==> src/rtl/mac_acc_seq_if.sv <==
// Job/operand/result handshake bundle for the MAC accumulator sequencer.
//   cmd_*  : job command (initial value, beat count), valid/ready
//   in_*   : operand beat stream, valid/ready
//   out_*  : final sum and sticky overflow, valid/ready
// master = job/operand producer and result consumer; slave = sequencer.
interface mac_acc_seq_if #(
  parameter int unsigned W         = 32,
  parameter int unsigned LEN_WIDTH = 8
);
  logic                 cmd_valid;
  logic                 cmd_ready;
  logic [W-1:0]         cmd_init;
  logic [LEN_WIDTH-1:0] cmd_len;

  logic                 in_valid;
  logic                 in_ready;
  logic [W-1:0]         in_data;

  logic                 out_valid;
  logic                 out_ready;
  logic [W-1:0]         out_data;
  logic                 out_ovf;

  modport master (
    output cmd_valid, cmd_init, cmd_len, in_valid, in_data, out_ready,
    input  cmd_ready, in_ready, out_valid, out_data, out_ovf
  );

  modport slave (
    input  cmd_valid, cmd_init, cmd_len, in_valid, in_data, out_ready,
    output cmd_ready, in_ready, out_valid, out_data, out_ovf
  );
endinterface

==> src/rtl/mac_acc_seq.sv <==
// Job sequencer for the MAC accumulator: loads an initial value, adds
// cmd_len unsigned operand beats with carry tracking, then offers the
// wrapped sum and a sticky overflow flag on the result port.
// Ports:
//   clk   : clock
//   rst   : synchronous active-high reset (abandons any job in flight)
//   bus   : mac_acc_seq_if.slave (cmd / in / out handshakes)
//   busy  : high while a job is in ACC or OUT
module mac_acc_seq #(
  parameter int unsigned MAC_MIN_WIDTH = 8,
  parameter int unsigned MAC_ACC_WIDTH = 4 * MAC_MIN_WIDTH,
  parameter int unsigned LEN_WIDTH     = 8
) (
  input  logic               clk,
  input  logic               rst,
  mac_acc_seq_if.slave       bus,
  output logic               busy
);
  localparam int unsigned W = MAC_ACC_WIDTH;

  typedef enum logic [1:0] {
    IDLE = 2'd0,
    ACC  = 2'd1,
    OUT  = 2'd2
  } state_t;

  state_t               state;
  logic [W-1:0]         sum;
  logic [LEN_WIDTH-1:0] remaining;
  logic                 ovf;
  logic                 cmd_ready_q;
  logic                 in_ready_q;
  logic                 out_valid_q;
  logic                 busy_q;

  // W+1-bit add; the top bit is the carry out of bit W-1.
  logic [W:0] sum_ext_c;
  assign sum_ext_c = {1'b0, sum} + {1'b0, bus.in_data};

  // Sequencer: state, datapath and handshake outputs all registered together,
  // so each ready/valid always matches the state it is decoded from.
  always_ff @(posedge clk) begin
    if (rst) begin
      state       <= IDLE;
      sum         <= '0;
      remaining   <= '0;
      ovf         <= 1'b0;
      cmd_ready_q <= 1'b1;
      in_ready_q  <= 1'b0;
      out_valid_q <= 1'b0;
      busy_q      <= 1'b0;
    end else begin
      case (state)
        IDLE: begin
          if (bus.cmd_valid) begin
            sum         <= bus.cmd_init;
            remaining   <= bus.cmd_len;
            ovf         <= 1'b0;
            cmd_ready_q <= 1'b0;
            busy_q      <= 1'b1;
            if (bus.cmd_len == '0) begin
              state       <= OUT;
              out_valid_q <= 1'b1;
            end else begin
              state      <= ACC;
              in_ready_q <= 1'b1;
            end
          end
        end

        ACC: begin
          if (bus.in_valid) begin
            sum       <= sum_ext_c[W-1:0];
            ovf       <= ovf | sum_ext_c[W];
            remaining <= remaining - LEN_WIDTH'(1);
            // Leave on the last beat, so remaining never wraps below zero.
            if (remaining == LEN_WIDTH'(1)) begin
              state       <= OUT;
              in_ready_q  <= 1'b0;
              out_valid_q <= 1'b1;
            end
          end
        end

        OUT: begin
          if (bus.out_ready) begin
            state       <= IDLE;
            out_valid_q <= 1'b0;
            cmd_ready_q <= 1'b1;
            busy_q      <= 1'b0;
          end
        end

        default: begin
          state       <= IDLE;
          cmd_ready_q <= 1'b1;
          in_ready_q  <= 1'b0;
          out_valid_q <= 1'b0;
          busy_q      <= 1'b0;
        end
      endcase
    end
  end

  assign bus.cmd_ready = cmd_ready_q;
  assign bus.in_ready  = in_ready_q;
  assign bus.out_valid = out_valid_q;
  assign bus.out_data  = sum;
  assign bus.out_ovf   = ovf;
  assign busy          = busy_q;
endmodule

==> src/flat_wrapper.sv <==
// flat-port wrapper written by rule: the top's interface ports become plain ports
module mac_acc_seq_flat 
#(
  parameter int unsigned MAC_MIN_WIDTH = 8,
  parameter int unsigned MAC_ACC_WIDTH = 4 * MAC_MIN_WIDTH,
  parameter int unsigned LEN_WIDTH     = 8
)
  (clk, rst, busy, bus_cmd_valid, bus_cmd_init, bus_cmd_len, bus_in_valid, bus_in_data, bus_out_ready, bus_cmd_ready, bus_in_ready, bus_out_valid, bus_out_data, bus_out_ovf);
  mac_acc_seq_if #(.W((32)), .LEN_WIDTH(LEN_WIDTH)) bus_i ();
  input  logic clk;
  input  logic rst;
  output logic busy;
  input wire logic [$bits(bus_i.cmd_valid)-1:0] bus_cmd_valid;
  input wire logic [$bits(bus_i.cmd_init)-1:0] bus_cmd_init;
  input wire logic [$bits(bus_i.cmd_len)-1:0] bus_cmd_len;
  input wire logic [$bits(bus_i.in_valid)-1:0] bus_in_valid;
  input wire logic [$bits(bus_i.in_data)-1:0] bus_in_data;
  input wire logic [$bits(bus_i.out_ready)-1:0] bus_out_ready;
  output wire logic [$bits(bus_i.cmd_ready)-1:0] bus_cmd_ready;
  output wire logic [$bits(bus_i.in_ready)-1:0] bus_in_ready;
  output wire logic [$bits(bus_i.out_valid)-1:0] bus_out_valid;
  output wire logic [$bits(bus_i.out_data)-1:0] bus_out_data;
  output wire logic [$bits(bus_i.out_ovf)-1:0] bus_out_ovf;
  assign bus_i.cmd_valid = bus_cmd_valid;
  assign bus_i.cmd_init = bus_cmd_init;
  assign bus_i.cmd_len = bus_cmd_len;
  assign bus_i.in_valid = bus_in_valid;
  assign bus_i.in_data = bus_in_data;
  assign bus_i.out_ready = bus_out_ready;
  assign bus_cmd_ready = bus_i.cmd_ready;
  assign bus_in_ready = bus_i.in_ready;
  assign bus_out_valid = bus_i.out_valid;
  assign bus_out_data = bus_i.out_data;
  assign bus_out_ovf = bus_i.out_ovf;
  mac_acc_seq #(.MAC_MIN_WIDTH(MAC_MIN_WIDTH), .MAC_ACC_WIDTH(MAC_ACC_WIDTH), .LEN_WIDTH(LEN_WIDTH)) u_core (.clk(clk), .rst(rst), .bus(bus_i), .busy(busy));
endmodule
==> config.mk <==
export PLATFORM = ihp-sg13g2
export DESIGN_NAME = mac_acc_seq_flat
export DESIGN_NICKNAME = d
export VERILOG_FILES = /design/src/rtl/mac_acc_seq_if.sv /design/src/rtl/mac_acc_seq.sv /design/src/flat_wrapper.sv
export SDC_FILE = /design/constraint.sdc
export NUM_CORES = 1
export LEC_CHECK = 0
export BUFFER_PORTS_ARGS = -buffer_cell sg13g2_buf_2
export CAP_MARGIN = 40
export CELL_PAD_IN_SITES_DETAIL_PLACEMENT = 1
export CELL_PAD_IN_SITES_GLOBAL_PLACEMENT = 1
export CORE_MARGIN = 22
export CORE_UTILIZATION = 30
export CTS_CLUSTER_DIAMETER = 150
export CTS_CLUSTER_SIZE = 8
export DETAILED_ROUTE_END_ITERATION = 10
export HOLD_SLACK_MARGIN = 0.12
export PLACE_DENSITY = 0.63
export SLEW_MARGIN = 20
export SYNTH_ARGS = -nofsm -noshare
export SYNTH_HDL_FRONTEND = slang
export SYNTH_SLANG_ARGS = --single-unit
==> constraint.sdc <==
create_clock -name clk -period 2.9 [get_ports clk]
set_input_delay 0.435 -clock clk [delete_from_list [all_inputs] [get_ports clk]]
set_output_delay 0.435 -clock clk [all_outputs]
set_load 0.1 [all_outputs]
# After elaboration in Yosys (flattened, before gate mapping)
# Cells that the tools add are included.
# totals
register_bits,47
inputBits,77
output_inout_bits,37
# classes
addsub,2
eq_ne,9
muxes,30
bitwise,3
reduce_logical,8
# ops
op,n
two-way mux 32 bit,2
one-hot mux 32 bit (2 select lines),1
adder 32 x 32 -> 33 bit,1
two-way mux 8 bit,2
one-hot mux 8 bit (2 select lines),1
two-way mux 1 bit,13
one-hot mux 1 bit (3 select lines),4
two-way mux 2 bit,5
AND reduction 5 bit,2
equality test 8 x 1 -> 1 bit (second input constant),1
logical NOT 8 bit,1
inequality test 2 bit (second input constant),4
subtractor 8 x 1 -> 8 bit (second input constant),1
one-hot mux 2 bit (3 select lines),1
AND reduction 3 bit,2
inequality test 2 x 1 -> 1 bit (second input constant),2
AND reduction 4 bit,1
equality test 2 x 1 -> 1 bit (second input constant),1
equality test 2 bit (second input constant),1
logical NOT 2 bit,1
NOT 1 bit,2
one-hot mux 1 bit (2 select lines),1
nonzero test 2 bit,1
bitwise OR 1 bit,1

# Longest topological paths before layout
# Gate-level depths: netlist (run 1).
# logic_depth
word_depth,4
depth_mapped,15

# Least setup slack after synthesis (run 1)
# Ideal clock, no wire load.
# synth_timing
path_kind,reg-to-reg
start,"reg u_core.sum[12], in the netlist u_core.bus.out_data[12]"
end,"reg u_core.sum[29], in the netlist u_core.bus.out_data[29]"
setup_time_ps,123
arrival_ps,2216
slack_ps,561
path_stages_with_launch,14
n_path_buf,1
period_less_slack_ps,2339
cell_sequence,dfrbpq_1 > buf_4 > xnor2_1 > nor4_2 > and3_1 > nand3_1 > a21o_1 > a221oi_1 > a221oi_1 > o21ai_1 > nand2_2 > mux2_1 > o21ai_1 > o21ai_1
# synth_via
elab_chain_len,3
# synth_lines
item,line_no,rtl
start: declaration,mac_acc_seq.sv:28,logic [W-1:0] sum;
start signal: assignment,mac_acc_seq.sv:56,sum <= bus.cmd_init;
start signal: assignment,mac_acc_seq.sv:73,sum <= sum_ext_c[W-1:0];
adder 32 x 32 -> 33 bit,mac_acc_seq.sv:38,"assign sum_ext_c = {1'b0, sum} + {1'b0, bus.in_data};"
two-way mux 32 bit,mac_acc_seq.sv:72,if (bus.in_valid) begin
one-hot mux 32 bit (2 select lines),mac_acc_seq.sv:53,case (state)
# No other way between the ends. The select of a mux whose other input is x is not followed.
# A chain may end at the register's enable or synchronous reset.

# Worst setup path in the final report (run 1)
# layout_timing
start,in bus_in_data[0]
end,"reg u_core.sum[14], in the netlist u_core.bus.out_data[14]"
# layout_via
elab_chain_len,3
# layout_lines
item,line_no,rtl
start: declaration,flat_wrapper.sv:17,input wire logic [$bits(bus_i.in_data)-1:0] bus_in_data;
adder 32 x 32 -> 33 bit,mac_acc_seq.sv:38,
two-way mux 32 bit,mac_acc_seq.sv:72,
one-hot mux 32 bit (2 select lines),mac_acc_seq.sv:53,
# No other way between the ends. The select of a mux whose other input is x is not followed.

==> results of run 1 <==
==> kinds of logic (layout without fill, tap and decap cells) <==
group | count (synthesis) | in the layout | share of synthesized area (%)
DFF | 47 | 47 | 29.14
muxes | 5 | 5 | 1.148
xor gates and xnor gates | 37 | 37 | 6.796
AOI/OAI and AO/OA | 195 | 195 | 25.82
buffers and inverters | 79 | 196 | 7.600
other | 1 | 47 | 0.09184
and+or+nand+nor | 269 | 269 | 29.41
==> final timing paths <==
check | from | to | slack, ns | cells after the start
hold / removal | u_core.bus.in_ready | u_core.bus.in_ready | 0.29 | 2
setup reg to reg | u_core.bus.out_data[1] | u_core.bus.out_data[14] | 0.38 | 12
hold reg to reg | u_core.bus.in_ready | u_core.bus.in_ready | 0.29 | 2
setup / recovery | bus_in_data[0] | u_core.bus.out_data[14] | 0.30 | 13
==> routing by layer <==
metal	part of all wire, %	track usage, %
Metal2	57	18.71
Metal3	42	10.74
Metal4	1.2	0
Metal5	0	0
==> critical path, delay by kind of cell <==
kind                      cells  cell delay (ns)
AOI/OAI and AO/OA             9             1.64
xor gates and xnor gates      1             0.14
buffers and inverters         1             0.07
and+or+nand+nor               2             0.35
==> synthesized netlist by cell type (12+ instances only) <==
cell / instances / area (µm²)
sg13g2_and2_1: 12 / 108.9
sg13g2_o21ai_1: 68 / 616.9
sg13g2_buf_1: 32 / 232.2
sg13g2_a21o_1: 23 / 292.1
sg13g2_inv_1: 28 / 152.4
sg13g2_a221oi_1: 25 / 362.9
sg13g2_nand3_1: 29 / 263.1
sg13g2_nand2_1: 46 / 333.8
sg13g2_nand2b_1: 15 / 136.1
sg13g2_dfrbpq_1: 47 / 2302
sg13g2_nor2_1: 83 / 602.4
sg13g2_xor2_1: 18 / 261.3
sg13g2_nor4_1: 15 / 163.3
sg13g2_xnor2_1: 19 / 275.8
sg13g2_a21oi_1: 52 / 471.7
sg13g2_a22oi_1: 26 / 282.1
sg13g2_nor3_1: 26 / 235.9
==> sequential cells by signal (all words and copies together), names as in the netlist <==
| signal | count |
|---|---|
| u_core.bus.cmd_ready | 1 |
| u_core.bus.in_ready | 1 |
| u_core.bus.out_data | 32 |
| u_core.bus.out_ovf | 1 |
| u_core.bus.out_valid | 1 |
| u_core.busy | 1 |
| u_core.remaining | 8 |
| u_core.state | 2 |
==> layout make-up <==
type                    count  area, µm²
fillers                  1987      16320
clock buffers               9      212.3
tie cells                  47      341.1
inverters                  28      152.4
flip-flops and latches     47       2302
clock inverters             1      5.443
multi-input cells         506       4993
repair buffers            158       1352
==> through the flow <==
step                setup WS (ns)  power [mW]  util (%)  hold WS [ns]
global route               0.1110       2.257     36.44        0.3269
global placement           0.2410       1.711     35.59        0.2751
floorplan                  0.5610       1.540         -        0.2909
finish                     0.2979       2.140     36.44        0.2864
CTS                        0.2969       2.161     36.44        0.2876
detailed placement        0.09674       1.730     35.59        0.2787
==> power breakdown <==
group	internal, mW	switching, mW
combinational	0.223	0.484
sequential	0.958	0.0573
clock	0.230	0.187
==> flow_metrics.env, run 1 <==
export IMPL_antenna_cells_inserted=0
export IMPL_mostFrequentLayoutCells="sg13g2_buf_2, sg13g2_nor2_1, sg13g2_o21ai_1, sg13g2_a21oi_1"
export IMPL_cts_setup_buffers=0
export IMPL_core_region_area_um2=25680
export IMPL_critical_path_max_fanout=7
export IMPL_grt_overflow=0
export IMPL_timing_fmax_mhz=384.3
export IMPL_floorplan_rows=42
export IMPL_tns_ns=0
export IMPL_areaGrowthSynthToFinish_pct=18.41
export IMPL_clock_sinks=47
export IMPL_cts_tree="done"
export IMPL_routabilityCongestion=0.5129
export IMPL_finish_instance_area_um2=9359
export IMPL_flip_flop_and_latch_count_after_synthesis=47
export IMPL_dr_total_vias=4803
export IMPL_clock_tree_htree_level_count=3
export IMPL_drc_errors=0
export IMPL_cts_root_buf="sg13g2_buf_8"
export IMPL_number_of_max_fanout_violations_in_the_final_report=0
export IMPL_post_drt_wl_per_cell_um=28.34
export IMPL_grt_start_max_net_pins=9
export IMPL_postRouteAntennaNets=0
export IMPL_peakVddDrop_mv=6.051
export IMPL_crit_slowest_cell="sg13g2_a221oi_1"
export IMPL_seq_area_frac_synth_pct=29.14
export IMPL_worst_skew_pair_late_latency_ns=0.18
export IMPL_routed_via_density=6.034
export IMPL_worstSetupPathType="in2reg"
export IMPL_dr_first_iter_drc_count=308
export IMPL_cp_arrival_ns=2.64
export IMPL_power_density_nw_per_um2=228.7
export IMPL_postRouteWirelength_mm=22.56
export IMPL_design_die_area_um2=42560
export IMPL_hold_violations=0
export IMPL_dominantRegCellSynth="sg13g2_dfrbpq_1"
export IMPL_ctsHoldBuffers=0
export IMPL_grt_use_total_pct=7.136
export IMPL_design_final_nets=874
export IMPL_tritoncts_num_buffers=9
export IMPL_holdCritPathClass="reg2reg"
export IMPL_drive_above_1_share_pct=16.46
export IMPL_critPathRequiredTime_ns=2.94
export IMPL_netlist_cell_type_count=37
export IMPL_max_cap_viol_count=0
export IMPL_crit_path_cell_trace="buf_2 -> a22oi_1 -> o21ai_1 -> a21o_1 -> a221oi_1 -> a21oi_2 -> o21ai_1 -> a221oi_1 -> or4_1 -> nor2_1 -> xor2_1 -> o21ai_1 -> a221oi_1"
export IMPL_fin_skew_ns=0.005159
export IMPL_ys_warnings_count=1
export IMPL_postSynthAreaPerCell_um2=12.49
export IMPL_wl_metal4_um=263
export IMPL_timing_final_crit_share_pct=89.73
export IMPL_crit_path_end_kind="flop"
export IMPL_power_static_leakage_nw=978.2
export IMPL_crit_path_max_incr_delay_ns=0.38
export IMPL_die_w_um=206.3
export IMPL_clkSlewWorstSetupHoldPaths_ns=0.03
export IMPL_period_needed_ns=2.602
export IMPL_synthCells=633
export IMPL_wl_metal2_mm=12.87
export IMPL_fin_cells=796
export IMPL_final_common_cell="sg13g2_buf_2"
export IMPL_drt_pre_antenna_iters=4
export IMPL_die_height_um=206.3
export IMPL_unrepaired_setup_endpoints_after_global_routing="no"
export IMPL_place_detailed_instances=786
export IMPL_finalSetupViolations=0
export IMPL_grt_pass1_wl_mm=34.92
export IMPL_initial_cell_density_of_the_core_pct=30.78
export IMPL_grt_pass1_vias=5117
export IMPL_worst_slew_pin_transition_ns=0.4418
export IMPL_syn_cell_area_um2=7904
export IMPL_final_max_slew_violation_count=0
export IMPL_timing_slew_headroom_pct=82.38
export IMPL_boundaryPins=114
export IMPL_cts_resized=0
export IMPL_grt_antenna_before_repair=0
export IMPL_place_detailed_hpwl_mm=18.60
export IMPL_cts_max_path_buffers=2
export IMPL_port_buffers=113
export IMPL_num_tap_cells=0
export IMPL_startpoint_type="primary input"
export IMPL_cell_area_after_placement_um2=9141
export IMPL_metal3_wirelength_mm=9.419
export IMPL_status="complete, no violations"
No activity file was read; power rests on OpenSTA's default activity.
==> run 2: changes to the inputs <==
- BUFFER_PORTS_ARGS: -buffer_cell sg13g2_buf_2 -> -buffer_cell sg13g2_buf_1
- CAP_MARGIN: 40 -> 10
==> flow_metrics.env, run 2 (synthesis gave the netlist of run 1 again) <==
export IMPL_multi_input_combinational_cell_area_um2=4993
export IMPL_grt_overflow=0
export IMPL_dr_first_iter_drc_count=270
export IMPL_timing_slew_headroom_pct=82.11
export IMPL_grt_pass1_vias=5085
export IMPL_core_region_area_um2=25680
export IMPL_postRouteAntennaNets=0
export IMPL_grt_start_max_net_pins=9
export IMPL_wl_metal2_mm=12.65
export IMPL_drc_errors=0
export IMPL_grt_antenna_before_repair=0
export IMPL_drt_pre_antenna_iters=4
export IMPL_max_cap_viol_count=0
export IMPL_crit_path_end_kind="flop"
export IMPL_cts_max_path_buffers=2
export IMPL_critical_path_buf_inv_count=2
export IMPL_clock_tree_htree_level_count=3
export IMPL_critPathTopFamily="compound AO/OA/AOI/OAI gates"
export IMPL_period_needed_ns=2.499
export IMPL_design_final_nets=874
export IMPL_r2r_start="u_core.bus.out_data[1]"
export IMPL_tritoncts_num_buffers=9
export IMPL_smallest_hold_slack_ns=0.2859
export IMPL_startpoint_type="primary input"
export IMPL_crit_path_max_incr_delay_ns=0.28
export IMPL_fin_skew_ns=0.004302
export IMPL_post_drt_wl_per_cell_um=27.77
export IMPL_timing_final_crit_share_pct=86.17
export IMPL_cell_area_after_placement_um2=8936
export IMPL_crit_start="bus_in_data[0]"
export IMPL_layout_area_seq_um2=2302
export IMPL_antenna_cells_inserted=0
export IMPL_areaGrowthSynthToFinish_pct=15.82
export IMPL_total_power_mw=2.108
export IMPL_finalSetupViolations=0
export IMPL_holdCritPathClass="reg2reg"
export IMPL_tns_ns=0
export IMPL_hold_violations=0
export IMPL_final_fill_count=2029
export IMPL_worst_skew_pair_late_latency_ns=0.18
export IMPL_timing_fmax_mhz=400.2
export IMPL_finish_instance_area_um2=9154
export IMPL_ctsHoldBuffers=0
export IMPL_crit_slowest_cell="sg13g2_o21ai_1"
export IMPL_die_w_um=206.3
export IMPL_number_of_max_fanout_violations_in_the_final_report=0
export IMPL_switching_power_mw=0.7189
export IMPL_clock_sinks=47
export IMPL_drive_above_1_share_pct=2.261
export IMPL_worst_slew_pin_transition_ns=0.4485
export IMPL_postRouteWirelength_mm=22.10
export IMPL_cts_tree="done"
export IMPL_unrepaired_setup_endpoints_after_global_routing="no"
export IMPL_critical_path_max_fanout=7
export IMPL_cts_root_buf="sg13g2_buf_8"
export IMPL_status="complete, no violations"
export IMPL_power_static_leakage_nw=974.9
export IMPL_final_max_slew_violation_count=0
export IMPL_grt_pass1_wl_mm=34.32
export IMPL_cp_arrival_ns=2.54
export IMPL_floorplan_rows=42
export IMPL_num_tap_cells=0
export IMPL_dr_total_vias=4778
export IMPL_grt_use_total_pct=6.971
export IMPL_clock_network_power_share_pct=19.7
export IMPL_boundaryPins=114
export IMPL_mostFrequentLayoutCells="sg13g2_buf_1, sg13g2_nor2_1, sg13g2_o21ai_1, sg13g2_a21oi_1"
export IMPL_critPathRequiredTime_ns=2.94
export IMPL_cellInternalPower_mw=1.388
export IMPL_initial_cell_density_of_the_core_pct=30.78
export IMPL_hold_path_startpoint="u_core.bus.in_ready"
export IMPL_power_density_nw_per_um2=230.3
export IMPL_routabilityCongestion=0.5095
export IMPL_largest_register_ffs=32
export IMPL_die_height_um=206.3
export IMPL_place_detailed_hpwl_mm=18.37
export IMPL_clkSlewWorstSetupHoldPaths_ns=0.03
export IMPL_port_buffers=113
export IMPL_metal3_wirelength_mm=9.192
export IMPL_wl_metal4_um=257
export IMPL_design_die_area_um2=42560
export IMPL_cts_resized=0
export IMPL_power_frac_comb_pct=32.2
export IMPL_crit_path_cell_trace="buf_1 -> a22oi_1 -> o21ai_1 -> a21o_1 -> a221oi_1 -> buf_1 -> a21oi_2 -> o21ai_1 -> a221oi_1 -> or4_1 -> nor2_1 -> xor2_1 -> o21ai_1 -> a221oi_1"
export IMPL_routed_via_density=6.003
export IMPL_peakVddDrop_mv=2.625
export IMPL_routed_top_layer="Metal4"
export IMPL_sw_frac_of_total_pct=34.10
export IMPL_cts_setup_buffers=0
export IMPL_worstSetupPathType="in2reg"
export IMPL_final_common_cell="sg13g2_buf_1"
export IMPL_p_seq_share_pct=48.1
-- run 2: cell count changes in the layout (fill, tap and decap cells not counted) --
cell | before | now
sg13g2_buf_1 | 45 | 158
sg13g2_buf_2 | 113 | 0
-- run 2: tightest hold or removal path: stages, from the launching register on --
cell	delay, ns
sg13g2_dfrbpq_1	0.17
sg13g2_a21oi_1	0.04
sg13g2_nor3_1	0.03
-- run 2: power by group through the flow --
| stage | Clock (mW) | Sequential [mW] | Combinational [mW] |
|---|---|---|---|
| floorplan | 0 | 1.17 | 0.368 |
| global placement | 0 | 1.02 | 0.670 |
| detailed placement | 0 | 1.02 | 0.682 |
| CTS | 0.435 | 1.01 | 0.685 |
| global route | 0.456 | 1.02 | 0.750 |
| finish | 0.415 | 1.01 | 0.679 |
-- run 2: final cells by class --
cell class,count,share of cell area (%)
Multi-Input combinational cell,506,54.55
Sequential cell,47,25.15
Timing Repair Buffer,158,12.53
Tie cell,47,3.726
Clock buffer,9,2.319
Inverter,28,1.665
Clock inverter,1,0.05946
-- run 2: final timing paths --
check	end	slack, ns	cells after the start
setup / recovery	u_core.bus.out_data[14]	0.40	14
hold / removal	u_core.bus.in_ready	0.29	2
setup reg to reg	u_core.bus.out_data[14]	0.52	13
hold reg to reg	u_core.bus.in_ready	0.29	2
-- run 2: per-layer routing --
metal / vias to the layer above / global-route usage (%)
Metal3: 54 / 10.54
Metal2: 2173 / 18.21
Metal1: 2551 / -
Metal5: - / 0
Metal4: 0 / 0
-- run 2: stage by stage --
step	utilization (%)	setup WS, ns	cells
final	35.64	0.4011	796
after global routing	35.64	0.2131	796
after CTS	35.64	0.4070	796
after detailed placement	34.80	0.2089	786
after global placement	34.80	0.3194	786
after floorplan	-	0.5610	679
==> run 3: changes to the inputs <==
- PLACE_DENSITY: 0.63 -> 0.65
- clock period: 2.9 -> 2.2 ns (I/O delays scaled with it)
==> flow_metrics.env, run 3 (synthesis gave the netlist of run 1 again) <==
export IMPL_status="complete, no violations"
export IMPL_clock_sinks=47
export IMPL_hold_path_startpoint="u_core.bus.in_ready"
export IMPL_crit_start="bus_in_data[1]"
export IMPL_timing_slew_headroom_pct=82.31
export IMPL_max_cap_viol_count=0
export IMPL_final_fill_count=2013
export IMPL_worst_slew_pin_transition_ns=0.4436
export IMPL_timing_final_crit_share_pct=98.45
export IMPL_dr_first_iter_drc_count=236
export IMPL_grt_start_max_net_pins=9
export IMPL_critical_path_reg2reg_endpoint="u_core.bus.out_data[19]"
export IMPL_ff2ff_setup_slack_ns=0.05
export IMPL_post_drt_wl_per_cell_um=26.88
export IMPL_antenna_cells_inserted=0
export IMPL_die_height_um=206.3
export IMPL_multi_input_combinational_cell_area_um2=5057
export IMPL_design_die_area_um2=42560
export IMPL_tritoncts_num_buffers=9
export IMPL_worstSetupPathType="in2reg"
export IMPL_clock_tree_htree_level_count=3
export IMPL_grt_antenna_before_repair=0
export IMPL_final_max_slew_violation_count=0
export IMPL_critical_path_max_fanout=5
export IMPL_crit_path_cell_trace="buf_2 -> a22oi_1 -> o21ai_1 -> buf_2 -> a21o_1 -> a221oi_1 -> buf_2 -> a21oi_2 -> o21ai_1 -> nand3_1 -> a221oi_1 -> nor4_1 -> xnor2_1 -> a21o_1 -> a221oi_1"
export IMPL_place_detailed_hpwl_mm=19.70
export IMPL_grt_pass1_vias=5460
export IMPL_unrepaired_setup_endpoints_after_global_routing="yes"
export IMPL_areaGrowthSynthToFinish_pct=26.63
export IMPL_drt_pre_antenna_iters=4
export IMPL_peakVddDrop_mv=3.296
export IMPL_cp_arrival_ns=2.21
export IMPL_tns_ns=0
export IMPL_boundaryPins=114
export IMPL_mostFrequentLayoutCells="sg13g2_buf_1, sg13g2_nor2_1, sg13g2_o21ai_1, sg13g2_tiehi"
export IMPL_routed_via_density=5.880
export IMPL_critPathRequiredTime_ns=2.24
export IMPL_period_needed_ns=2.166
export IMPL_smallest_hold_slack_ns=0.2883
export IMPL_final_common_cell="sg13g2_buf_1"
export IMPL_power_static_leakage_nw=924.9
export IMPL_critPathCapture="u_core.bus.out_data[19]"
export IMPL_crit_path_end_kind="flop"
export IMPL_ctsHoldBuffers=0
export IMPL_postRouteWirelength_mm=23.98
export IMPL_design_final_nets=964
export IMPL_cts_root_buf="sg13g2_buf_8"
export IMPL_cell_area_after_placement_um2=9529
export IMPL_core_region_area_um2=25680
export IMPL_grt_overflow=0
export IMPL_rr_worst_depth=14
export IMPL_drive_above_1_share_pct=7.063
export IMPL_finalSetupViolations=0
export IMPL_crit_path_max_incr_delay_ns=0.20
export IMPL_largest_register_ffs=32
export IMPL_power_density_nw_per_um2=292.6
export IMPL_num_tap_cells=0
export IMPL_holdCritPathClass="reg2reg"
export IMPL_hold_violations=0
export IMPL_grt_use_total_pct=7.529
export IMPL_dr_total_vias=5245
export IMPL_cts_max_path_buffers=2
export IMPL_crit_slowest_cell="sg13g2_nand3_1"
export IMPL_total_power_mw=2.928
export IMPL_finish_instance_area_um2=10010
export IMPL_clkSlewWorstSetupHoldPaths_ns=0.03
export IMPL_routed_top_layer="Metal5"
export IMPL_fin_skew_ns=0.004775
export IMPL_port_buffers=113
export IMPL_die_w_um=206.3
export IMPL_layout_area_seq_um2=2330
export IMPL_cts_tree="done"
export IMPL_worst_skew_pair_late_latency_ns=0.19
export IMPL_wl_metal4_um=586
export IMPL_r2r_start="u_core.bus.out_data[1]"
export IMPL_metal3_wirelength_mm=9.979
export IMPL_grt_pass1_wl_mm=36.94
export IMPL_startpoint_type="primary input"
export IMPL_wl_metal2_mm=13.41
export IMPL_final_critical_path_setup_slack_ns=0.03416
export IMPL_drc_errors=0
export IMPL_preCtsSetupSlack_ns=-0.2802
export IMPL_floorplan_rows=42
export IMPL_routabilityCongestion=0.5151
export IMPL_postRouteAntennaNets=0
export IMPL_timing_fmax_mhz=461.7
export IMPL_number_of_max_fanout_violations_in_the_final_report=0
export IMPL_initial_cell_density_of_the_core_pct=30.78
==> run 3: cell types whose count changed in the layout (fill, tap and decap cells not counted), moves of 2 or more <==
| cell | before | now |
|---|---|---|
| sg13g2_buf_1 | 158 | 236 |
| sg13g2_buf_2 | 0 | 15 |
| sg13g2_dfrbpq_1 | 47 | 32 |
| sg13g2_dfrbpq_2 | 0 | 15 |
| sg13g2_a21oi_1 | 52 | 45 |
| sg13g2_a21oi_2 | 1 | 8 |
| sg13g2_buf_8 | 9 | 11 |
| sg13g2_nor2_1 | 83 | 81 |
| sg13g2_nor2_2 | 1 | 3 |
| sg13g2_nor3_1 | 26 | 24 |
| sg13g2_nor3_2 | 1 | 3 |
==> run 3: stage by stage <==
| stage | util (%) | cells |
|---|---|---|
| 6_report | 38.97 | 892 |
| 5_1_grt | 38.97 | 892 |
| 4_1_cts | 38.29 | 878 |
| 3_5_place_dp | 37.11 | 857 |
| 3_3_place_gp | 37.11 | 857 |
| 2_1_floorplan | - | 679 |
==> run 3: cell type report <==
| class | instances | share of cell area [%] |
|---|---|---|
| Timing Repair Buffer | 248 | 18.65 |
| Clock buffer | 15 | 2.556 |
| Inverter | 28 | 1.523 |
| Tie cell | 47 | 3.408 |
| Sequential cell | 47 | 23.28 |
| Multi-Input combinational cell | 506 | 50.53 |
| Clock inverter | 1 | 0.05439 |
==> run 3: worst min-delay path by stage <==
stage	endpoint	slack (ns)	cells past startpoint
final	u_core.bus.in_ready	0.29	2
after CTS	u_core.bus.in_ready	0.29	2
after global routing	u_core.bus.out_data[23]	0.33	3
after global placement	u_core.bus.in_ready	0.28	2
after floorplan	u_core.remaining[3]	0.29	2
after detailed placement	u_core.bus.in_ready	0.28	2
==> run 3: per-layer routing <==
metal | vias to the layer above | GRT usage, %
Metal1 | 2735 | -
Metal2 | 2417 | 19.74
Metal3 | 91 | 11.10
Metal4 | 2 | 0.2827
Metal5 | - | 0
==> run 3: timing repair <==
action | in CTS | in global routing
setup buffers | 5 | 15
hold endpoints to repair | 0 | 0
pin swaps | 8 | 45
setup endpoints to repair | 7 | 17
gates resized for setup | 1 | 18
==> run 3: report_power, final <==
part           switching (mW)  internal (mW)
Sequential             0.0697           1.27
Clock                   0.265          0.334
Combinational           0.670          0.320
==> run 3: critical path, delay by kind of cell <==
family	cells	cell delay, ns
AND/OR/NAND/NOR	2	0.29
buffers and inverters	3	0.32
XOR/XNOR	1	0.12
AO/OA/AOI/OAI	9	1.16
